File: src/rtl/bit_matrix_transposer.sv
// Double-buffered N x N bit-matrix transposer: row words in, column words out,
// with ready/valid on both sides, per-block mirror mode and a block-end marker.
module bit_matrix_transposer #(
  parameter int N = 16
) (
  input  logic         clk,
  input  logic         reset,
  input  logic [N-1:0] in_data,
  input  logic         in_valid,
  output logic         in_ready,
  input  logic         in_mirror,
  output logic [N-1:0] out_data,
  output logic         out_valid,
  input  logic         out_ready,
  output logic         out_last
);

  localparam int            CW   = $clog2(N);
  localparam logic [CW-1:0] LAST = CW'(N - 1);

  logic [CW-1:0] in_cnt_q, in_cnt_d;
  logic [CW-1:0] out_cnt_q, out_cnt_d;
  logic          fill_full_q, fill_full_d;
  logic          out_valid_q, out_valid_d;
  logic          fill_mirror_q, fill_mirror_d;
  logic          drain_mirror_q, drain_mirror_d;

  logic [N-1:0]  fill_q  [N];
  logic [N-1:0]  drain_q [N];

  logic          accept, complete, out_fire, drain_free, transfer;
  logic [CW-1:0] col;

  assign accept     = in_valid && !fill_full_q;
  assign complete   = accept && (in_cnt_q == LAST);
  assign out_fire   = out_valid_q && out_ready;
  // The drain is reusable on the very edge its last word leaves, so blocks chain with no bubble.
  assign drain_free = !out_valid_q || (out_fire && (out_cnt_q == LAST));
  assign transfer   = (complete || fill_full_q) && drain_free;

  always_comb begin
    // NOTE: every combinationally assigned signal gets a default first so no latch is inferred.
    in_cnt_d       = in_cnt_q;
    out_cnt_d      = out_cnt_q;
    fill_full_d    = fill_full_q;
    out_valid_d    = out_valid_q;
    fill_mirror_d  = fill_mirror_q;
    drain_mirror_d = drain_mirror_q;

    if (accept) begin
      in_cnt_d = complete ? '0 : in_cnt_q + CW'(1);
      if (in_cnt_q == '0) fill_mirror_d = in_mirror;
    end

    if (out_fire) begin
      if (out_cnt_q == LAST) begin
        out_cnt_d   = '0;
        out_valid_d = 1'b0;
      end else begin
        out_cnt_d = out_cnt_q + CW'(1);
      end
    end

    if (transfer) begin
      fill_full_d    = 1'b0;
      out_valid_d    = 1'b1;
      out_cnt_d      = '0;
      drain_mirror_d = fill_mirror_q;
    end else if (complete) begin
      fill_full_d = 1'b1;
    end
  end

  always_ff @(posedge clk or posedge reset) begin
    // NOTE: state registers use non-blocking assignments so every flop samples pre-edge values.
    if (reset) begin
      in_cnt_q       <= '0;
      out_cnt_q      <= '0;
      fill_full_q    <= 1'b0;
      out_valid_q    <= 1'b0;
      fill_mirror_q  <= 1'b0;
      drain_mirror_q <= 1'b0;
    end else begin
      in_cnt_q       <= in_cnt_d;
      out_cnt_q      <= out_cnt_d;
      fill_full_q    <= fill_full_d;
      out_valid_q    <= out_valid_d;
      fill_mirror_q  <= fill_mirror_d;
      drain_mirror_q <= drain_mirror_d;
    end
  end

  // NOTE: the matrix storage is deliberately left without reset; validity is tracked by the control flops.
  always_ff @(posedge clk) begin
    if (accept) fill_q[in_cnt_q] <= in_data;
    if (transfer) begin
      for (int k = 0; k < N; k++) drain_q[k] <= fill_q[k];
      // The completing word is still on the input this edge, not yet in the fill buffer.
      if (complete) drain_q[N-1] <= in_data;
    end
  end

  assign col = drain_mirror_q ? (LAST - out_cnt_q) : out_cnt_q;

  always_comb begin
    out_data = '0;
    for (int k = 0; k < N; k++) out_data[k] = drain_q[k][col];
  end

  assign in_ready  = !fill_full_q;
  assign out_valid = out_valid_q;
  assign out_last  = out_valid_q && (out_cnt_q == LAST);

endmodule

File: config.mk
export PLATFORM = ihp-sg13g2
export DESIGN_NAME = bit_matrix_transposer
export DESIGN_NICKNAME = d
export VERILOG_FILES = /design/src/rtl/bit_matrix_transposer.sv
export SDC_FILE = /design/constraint.sdc
export NUM_CORES = 1
export LEC_CHECK = 0
export ABC_AREA = 1
export ABC_CLOCK_PERIOD_IN_PS = 3600
export BUFFER_PORTS_ARGS = -buffer_cell sg13g2_buf_4
export CORE_ASPECT_RATIO = 1.4
export CORE_MARGIN = 20
export CORE_UTILIZATION = 51
export DETAILED_ROUTE_END_ITERATION = 16
export GPL_TIMING_DRIVEN = 0
export PLACE_DENSITY_LB_ADDON = 0.15
export SLEW_MARGIN = 20
export SYNTH_ARGS = -nofsm -noshare
export SYNTH_HDL_FRONTEND = slang
export SYNTH_SLANG_ARGS = --single-unit
File: constraint.sdc
create_clock -name clk -period 3.6 [get_ports clk]
set_input_delay 0.36 -clock clk [delete_from_list [all_inputs] [get_ports clk]]
set_output_delay 0.36 -clock clk [all_outputs]
set_load 0.02 [all_outputs]
==> flow_summary.ini, run 1 <==
[logic_synthesis]
synth_compound_area_share_pct = 7.33
yosys_warnings = 1
synth-xor-area-share_pct = 0.201
synthCells = 2307
yosysTopAreaCell = dfrbpq_1
synth_area_sq_um = 43300
synth.mux.area_fraction_pct = 6.95
syn-mean-instance-area_sq_um = 18.8
yosysSeqAreaShare_pct = 59.3
netlist.area_leader.share_pct = 59.3
yosys.area_share.simple_pct = 18.5
synth.area.top_cells = dfrbpq_1, mux2_1, nand3_1, nand2_1, o21ai_1
yosysUniqueCellTypes = 25
synth_comb_area_leader = simple AND/OR/NAND/NOR gates
synth_seq_cells = 524

[finish]
n_fill_cell = 4086
area.growth.synth_to_final_pct = 22.9
final_common_cell = dfrbpq_1
final_cell_mix = dfrbpq_1, tiehi, nand2_1
drive_gt1_share_pct = 8.63
fin_cells = 3127
diodes = 0
final_util_pct = 63.7
final_nets = 3135

[global_routing]
grt_antenna_before_repair = 3
grt_max_degree = 17
grt_pass1_vias = 19100
track_usage_pct = 14.5
overflow = 0
grt_pass1_wl_mm = 169

[drt]
drt_iter0_markers = 1842
routed-via-count = 19700
drc = 0
routed_wirelength_mm = 123
avgRoutedWirePerCell_microns = 39.4
first_pass_iters = 5
ant_nets = 0
vias_per_cell = 6.30

[cts]
cts_setup_buffers = 0
postCtsHoldBufs = 0
cts_resized = 0
cts_root_buf = buf_16
cts_max_level = 4
numCtsBuffers = 83
clkTransAtPathRegs_ps = 20
clockBufferDepth = 3
cts_tree = built
clock_sinks = 524
clock_latency_ps = 330

[timing]
slew_viol_final = 0
max-slew-margin-rel_pct = 74.7
drv_fanout = 1
worstMarginPinSlew_ps = 635
setup_viol = 0
finalCritPeriodShare_pct = 82.0
period_needed_ps = 2950
hold_viol = 0
tns_ps = 0
whs_ps = 254
rsz0062_at_grt = false
finClkSkew_ps = 7.34
fmax_ghz = 0.339

[floorplan]
die_x_microns = 286
tap_cells = 0
pin_count = 40
fp.dieArea_sq_um = 110000
dieHeight_microns = 385
start_util_pct = 51.8
core_sq_um = 83600
rows = 90

[placed_design]
dp_hpwl_mm = 92.3
io_buffers = 39
gp_congestion = 0.488
post-place-cells = 3028

[critical_path]
endpoint_kind = primary output
arrival_ps = 2590
crit_path_start_kind = flip-flop
worst-setup-path-type = flip-flop to primary output
cp_max_fo = 8
crit_required_ps = 3240

[power]
p_per_area_nw_per_um2 = 503
power_w = 0.0268
leakagePower_nw = 2270
ir_drop_mv = 14.7

[hold_path]
hold_class = input port to flip-flop

[status]
violations = max-fanout violations
status = finished, violations left

[flow_run]
cap_viol_max_count = 0
-- final timing paths --
check | from | to | slack [ps] | depth (start not counted)
max in group asynchronous | reset | fill_full_q | 2980 | 3
setup / recovery | drain_mirror_q | out_data[2] | 650 | 13
hold / removal | in_mirror | fill_mirror_q | 250 | 2
hold reg to reg | fill_q[12][6] | fill_q[12][6] | 290 | 2
min in group asynchronous | reset | out_cnt_q[1] | 450 | 3
setup reg to reg | in_cnt_q[0] | drain_q[0][42] | 1340 | 14
-- layer usage --
metal	GRT usage, %	part of all wire, %	routed length, microns
Metal2	35.3	47	58400
Metal4	3.17	12	14300
Metal5	0.116	0.42	523
Metal3	21.2	40	49800
-- state kept, by name, summed over array words and instances (netlist names) --
register and cells:
drain_mirror_q 1, drain_q 256, fill_full_q 1, fill_mirror_q 1
fill_q 256, in_cnt_q 4, out_cnt_q 4, out_valid 1
-- area by class of cell --
cell class	count	area (sq um)	share of cell area [%]
Clock buffer	97	4400	8.26
Clock inverter	1	10.9	0.0204
Multi-Input combinational cell	1473	14300	26.8
Timing Repair Buffer	211	1810	3.41
Inverter	109	602	1.13
Buffer	200	2770	5.20
Sequential cell	524	25700	48.2
Tie cell	512	3720	6.98
-- Yosys cell counts, drive strengths merged --
master,n
tiehi,1
buf,200
xnor2,4
dfrbpq,524
mux2,166
nand3,314
nand2b,120
xor2,2
nand3b,48
nor3,7
nand2,373
o21ai,256
a21oi,94
nor2,86
nor2b,3
inv,109
-- where the power goes --
group | internal (W) | total, W | switching (W)
Sequential | 0.0115 | 0.0123 | 0.000835
Clock | 0.00391 | 0.00578 | 0.00187
Combinational | 0.00317 | 0.00866 | 0.00549
-- stage by stage --
stage / setup WS (ps) / instance area (sq um)
after floorplan: 2220 / 47000
after global placement: 1400 / 47600
after detailed placement: 1020 / 48800
after CTS: 600 / 53200
after global routing: 455 / 53300
final: 648 / 53300
-- worst max-delay path, stage by stage (launching register included) --
cell      delay [ps]
dfrbpq_1         160
buf_2            100
nand2_1           60
buf_2            100
buf_4            100
buf_1            280
buf_1            330
buf_1            440
nand3b_1         170
nand3_1           90
nand3_1          120
nand3_1           70
nand2_1          120
buf_4            110
-- kinds of logic after synthesis --
kind of cell | Yosys count
flops | 524
mux | 166
xor+xnor | 6
simple gates | 951
compound gates | 350
buf+inv | 309
other cells | 1
No activity file was read; power rests on OpenSTA's default activity.
==> run 2: changes to the inputs <==
- ABC_AREA: 1 -> 0
- ABC_CLOCK_PERIOD_IN_PS: 3600 -> 3000
- clock period: 3.6 -> 3 ns (I/O delays scaled with it)
==> run 2 against run 1 <==
The run still ends with max-fanout violations unresolved. Clock power rose by 20%. Final cell count fell by 17%. Non-clock buffer count fell by 70. Worst setup slack got worse by 470 ps. Via count fell by 12%. Cell area rose by 2.1%. First-iteration DRC count fell by 24%. Area after synthesis rose by 3.7%. Largest cell class unchanged. Highest routed layer unchanged.
==> flow_summary.ini, run 2 <==
[critical_path]
cp_top_family = buffers and inverters
arrival_ps = 2520
cp-endpoint = out_data[12]
rrSetupSlack_ps = 760
r2r_end = drain_q[0][101]
worst-setup-path-type = flip-flop to primary output
path_depth = 12
cp_slowest_cell = mux4_1
cp_slowest_stage_delay_ps = 270
crit_path_start_kind = flip-flop
cp_max_fo = 8
setup.worst_path.start = out_cnt_q[2]
r2r_start = in_cnt_q[0]
cp_num_buf_inv = 7
path_cells = buf_2, buf_1, buf_4, buf_2, buf_4, buf_4, mux4_1, o21ai_1, o21ai_1, o21ai_1, o21ai_1, buf_4
endpoint_kind = primary output
crit_required_ps = 2700
reg2reg_depth = 13

[finish]
area.growth.synth_to_final_pct = 21.0
final_util_pct = 62.4
n_fill_cell = 4094
fin_cells = 2599
final_common_cell = mux2_1
final_cell_mix = mux2_1, dfrbpq_1, tiehi
final_nets = 2607
diodes = 0
drive_gt1_share_pct = 9.89
largest_registers = drain_q x256, fill_q x256

[placed_design]
dp_hpwl_mm = 88.5
gp_congestion = 0.485
io_buffers = 23
post-place-cells = 2501

[floorplan]
tap_cells = 0
fp.dieArea_sq_um = 114000
core_sq_um = 87100
rows = 92
dieHeight_microns = 391
pin_count = 40
start_util_pct = 51.6
die_x_microns = 291

[logic_synthesis]
yosys_warnings = 1
yosysMostFrequentCell = mux2_1
yosysSeqAreaShare_pct = 57.1
synthTopCellsByCount = mux2_1, dfrbpq_1, a22oi_1
syn-mean-instance-area_sq_um = 24.4
synth-main-ff-cell = dfrbpq_1
netlist.area_leader.share_pct = 57.1
synthCells = 1838
yosysUniqueCellTypes = 31
yosysTopAreaCell = dfrbpq_1
synth_area_sq_um = 44900
synth_seq_cells = 524
synth.area.top_cells = dfrbpq_1, mux2_1, a22oi_1, mux4_1, o21ai_1

[cts]
clockBufferDepth = 3
cts_setup_buffers = 0
cts_max_level = 4
clkTransAtPathRegs_ps = 30
numCtsBuffers = 83
cts_root_buf = buf_16
postCtsHoldBufs = 0
cts_tree = built
clock_latency_ps = 330
clock_sinks = 524

[status]
violations = max-fanout violations
status = finished, violations left

[power]
ir_drop_mv = 9.04
switching_share_pct = 25.9
combPwrFrac_pct = 27.8
clockPowerShare_pct = 22.9
p_switching_w = 0.00786
p_per_area_nw_per_um2 = 559
p_int_w = 0.0225
leakagePower_nw = 2450
power_w = 0.0304
seq_power_share_pct = 49.4

[global_routing]
grt_antenna_before_repair = 1
track_usage_pct = 12.9
grt_max_degree = 17
overflow = 0
grt_pass1_vias = 17200
grt_pass1_wl_mm = 157

[timing]
tns_ps = 0
period_needed_ps = 2820
rsz0062_at_grt = false
drv_fanout = 1
max-slew-margin-rel_pct = 75.7
slew_viol_final = 0
fmax_ghz = 0.355
hold_viol = 0
setup_viol = 0
finalCritPeriodShare_pct = 94.0
worstMarginPinSlew_ps = 608
finClkSkew_ps = 9.31

[drt]
ant_nets = 0
vias_per_cell = 6.65
routed-via-count = 17300
avgRoutedWirePerCell_microns = 43.7
drc = 0
first_pass_iters = 7
routed_wirelength_mm = 114
drt_iter0_markers = 1405

[hold_path]
hold_class = input port to flip-flop

[flow_run]
cap_viol_max_count = 0
run 2: cell types whose count changed after synthesis, sizes merged, moves of 102 or more:
| cell | change |
|---|---|
| nand2 | -315 |
| inv | -102 |
| a22oi | +114 |
| o21ai | -162 |
| mux2 | +460 |
| nand2b | -102 |
| nand3 | -313 |
run 2: cell type report:
type	instances	area, sq um	area share [%]
buffer	189	2210	4.06
clock buffer	97	4400	8.09
multi-input combinational	1117	17000	31.3
timing repair buffer	152	1310	2.42
tie	512	3720	6.84
sequential	524	25700	47.2
inverter	7	38.1	0.0701
clock inverter	1	10.9	0.0200
run 2: cell families after synthesis:
group                  Yosys count  share of synthesized area, %
multiplexers                   658                          28.0
AO/OA/AOI/OAI                  262                          6.17
other                            1                        0.0162
AND/OR/NAND/NOR                190                          3.45
flip-flops                     524                          57.1
buffers and inverters          196                          5.00
XOR/XNOR                         7                         0.226
run 2: repair_timing:
item / in CTS / in global routing
gates cloned: 0 / 0
endpoints found under the setup margin: 14 / 10
gates resized for setup: 9 / 8
hold endpoints to repair: 0 / 0
run 2: worst min-delay path by stage:
stage	depth (start not counted)	end	slack [ps]	start
global placement	1	in_cnt_q[1]	300	in_cnt_q[1]
global route	2	fill_mirror_q	150	in_mirror
finish	2	fill_mirror_q	190	in_mirror
detailed placement	1	in_cnt_q[1]	300	in_cnt_q[1]
CTS	2	fill_mirror_q	150	in_mirror
floorplan	1	in_cnt_q[1]	280	in_cnt_q[1]
run 2: metal layers:
layer / wire length [microns] / part of all wire [%] / GRT usage [%] / vias to the layer above
Metal3: 45100 / 40 / 18.3 / 868
Metal2: 59100 / 52 / 33.2 / 8247
Metal1: - / - / - / 8154
Metal5: 187 / 0.16 / 0 / -
Metal4: 9310 / 8.2 / 1.82 / 22
run 2: power groups by stage:
stage | Combinational, W | Sequential, W | Clock (W)
2_1_floorplan | 0.00550 | 0.0145 | 0
3_3_place_gp | 0.00769 | 0.0149 | 0
3_5_place_dp | 0.00829 | 0.0151 | 0
4_1_cts | 0.00835 | 0.0150 | 0.00692
5_1_grt | 0.00897 | 0.0152 | 0.00716
6_report | 0.00844 | 0.0150 | 0.00695
run 2: through the flow:
step / hold WS, ps / worst slack, ps / area (sq um)
floorplan: 280 / 1490 / 48600
global placement: 296 / 876 / 49000
detailed placement: 298 / -80.0 / 49900
CTS: 149 / 37.2 / 54300
global route: 154 / 27.8 / 54400
finish: 188 / 181 / 54400
run 2: worst reg2reg max path: stages (launching register included):
cell      delay, ps
dfrbpq_1        170
buf_2           100
nand3b_1         90
buf_2           110
nor3_2          100
buf_8           100
buf_1           250
nor2_2          160
a21oi_2         100
buf_8           120
buf_8           110
buf_8            90
buf_1           340
mux2_1          270
==> run 3: changes to the inputs <==
- ABC_CLOCK_PERIOD_IN_PS: 3000 -> 3150
- REMOVE_ABC_BUFFERS: default -> 1
- clock period: 3 -> 3.15 ns (I/O delays scaled with it)
==> run 3 against run 2 <==
Die area did not move. Sequential power shrank 5%. Non-clock buffer count down 80. Global-route usage is 1.8 points lower. Via count is 7.2% lower. Flip-flop and latch count unchanged. Largest power group unchanged. First-iteration DRC count fell by 33%. Largest cell class unchanged. The flow still finishes with violations (max-fanout violations). Power down 7.3%. Combinational power decreased by 12%. Cell area fell by 2.2%. Critical path type unchanged.
==> flow_summary.ini, run 3 (synthesized netlist as in run 2, its figures left out) <==
[status]
status = finished, violations left
violations = max-fanout violations

[finish]
drive_gt1_share_pct = 7.30
stdcell_area_sq_um = 53100
area.growth.synth_to_final_pct = 18.3
largest_registers = drain_q x256, fill_q x256
final_nets = 2527
final_cell_mix = mux2_1, dfrbpq_1, tiehi
final_common_cell = mux2_1
diodes = 0
final_util_pct = 61.0

[hold_path]
hold_class = input port to flip-flop

[timing]
max-slew-margin-rel_pct = 76.1
period_needed_ps = 3010
slew_viol_final = 0
hold_viol = 0
worstMarginPinSlew_ps = 601
finalCritPeriodShare_pct = 95.4
fmax_ghz = 0.333
finClkSkew_ps = 17.3
rsz0062_at_grt = true
setup_viol = 0
drv_fanout = 1

[power]
ir_drop_mv = 8.67
leakagePower_nw = 2510
p_per_area_nw_per_um2 = 530

[drt]
first_pass_iters = 5
metal3_length_mm = 42.0
drc = 0
ant_nets = 0
avgRoutedWirePerCell_microns = 38.6
metal2_length_mm = 51.8
routed_wirelength_mm = 97.2
route.metal4.wl_mm = 3.43
drt_iter0_markers = 940
vias_per_cell = 6.37
routed-via-count = 16000

[floorplan]
tap_cells = 0
dieHeight_microns = 391
core_sq_um = 87100
die_x_microns = 291
pin_count = 40
start_util_pct = 51.6
fp.dieArea_sq_um = 114000
rows = 92

[global_routing]
overflow = 0
grt_antenna_before_repair = 0
grt_pass1_wl_mm = 141
grt_max_degree = 17
grt_pass1_vias = 16900
track_usage_pct = 11.1

[critical_path]
arrival_ps = 2690
worst-setup-path-type = flip-flop to primary output
crit_top_cell = buf_1
crit_path_start_kind = flip-flop
setup.worst_path.start = out_cnt_q[0]
cp_slowest_stage_delay_ps = 360
rrSetupSlack_ps = 270
cp_num_buf_inv = 7
path_depth = 12
reg2reg_depth = 11
cp_slowest_cell = o21ai_1
path_cells = buf_1, buf_1, buf_1, nor2b_1, buf_2, buf_1, buf_2, a22oi_1, o21ai_1, o21ai_1, o21ai_1, buf_4
endpoint_kind = primary output
r2r_start = in_cnt_q[0]
cp_top_family = buffers and inverters
cp_max_fo = 8
crit_required_ps = 2830
r2r_end = drain_q[0][8]
cp-endpoint = out_data[9]

[cts]
clock_sinks = 524
postCtsHoldBufs = 0
numCtsBuffers = 83
cts_max_level = 4
clock_latency_ps = 330
cts_root_buf = buf_16
clkTransAtPathRegs_ps = 20
cts_tree = built
clockBufferDepth = 3

[placed_design]
placed_area_sq_um = 48600
dp_hpwl_mm = 73.0
io_buffers = 39
gp_congestion = 0.468

[flow_run]
cap_viol_max_count = 0
run 3: timing repair:
item / 4_1_cts / 5_1_grt
resized for setup: 29 / 16
setup buffers: 2 / 0
endpoints found under the setup margin: 62 / 11
pin swaps: 2 / 4
run 3: worst register-to-register path, delay by kind of cell (launching register included):
kind | cells | stage delay (ps)
AND/OR/NAND/NOR | 3 | 490
AO/OA/AOI/OAI | 1 | 170
multiplexers | 1 | 220
buffers and inverters | 6 | 1650
flip-flops | 1 | 230
run 3: worst min-delay path by stage:
stage | to | cells after the start | slack (ps) | startpoint
2_1_floorplan | in_cnt_q[1] | 1 | 280 | in_cnt_q[1]
3_3_place_gp | in_cnt_q[1] | 1 | 290 | in_cnt_q[1]
3_5_place_dp | in_cnt_q[1] | 1 | 300 | in_cnt_q[1]
4_1_cts | fill_mirror_q | 2 | 140 | in_mirror
5_1_grt | fill_q[8][9] | 2 | 110 | in_data[9]
6_report | fill_q[8][13] | 2 | 190 | in_data[13]
run 3: layout make-up:
type | count | area (sq um)
tie | 512 | 3720
fill | 4133 | 34000
multi-input combinational | 1117 | 17000
clock buffer | 97 | 4400
timing repair buffer | 261 | 2290
sequential | 524 | 25700
inverter | 7 | 38.1
clock inverter | 1 | 10.9
run 3: power breakdown:
part / internal, W / total [W] / switching (W)
Clock: 0.00447 / 0.00659 / 0.00212
Combinational: 0.00373 / 0.00742 / 0.00368
Sequential: 0.0130 / 0.0142 / 0.00116
Total: 0.0212 / 0.0282 / 0.00697
run 3: through the flow:
| step | total power (W) | cells | worst slack (ps) | hold slack, ps | TNS (ps) |
|---|---|---|---|---|---|
| floorplan | 0.0195 | 2160 | -4060 | 281 | -1082060 |
| global placement | 0.0224 | 2199 | -7580 | 292 | -2009350 |
| detailed placement | 0.0215 | 2419 | -345 | 300 | -21630 |
| CTS | 0.0282 | 2519 | -26.8 | 135 | -26.8 |
| global route | 0.0292 | 2519 | -26.3 | 109 | -37.4 |
| finish | 0.0282 | 2519 | 145 | 192 | 0 |
run 3: layer usage:
metal	vias to the layer above	global-route usage [%]	part of all wire [%]
Metal1	7960	-	-
Metal2	7688	28.2	53
Metal3	395	17.3	43
Metal4	4	0.229	3.5
Metal5	-	0	0.0082
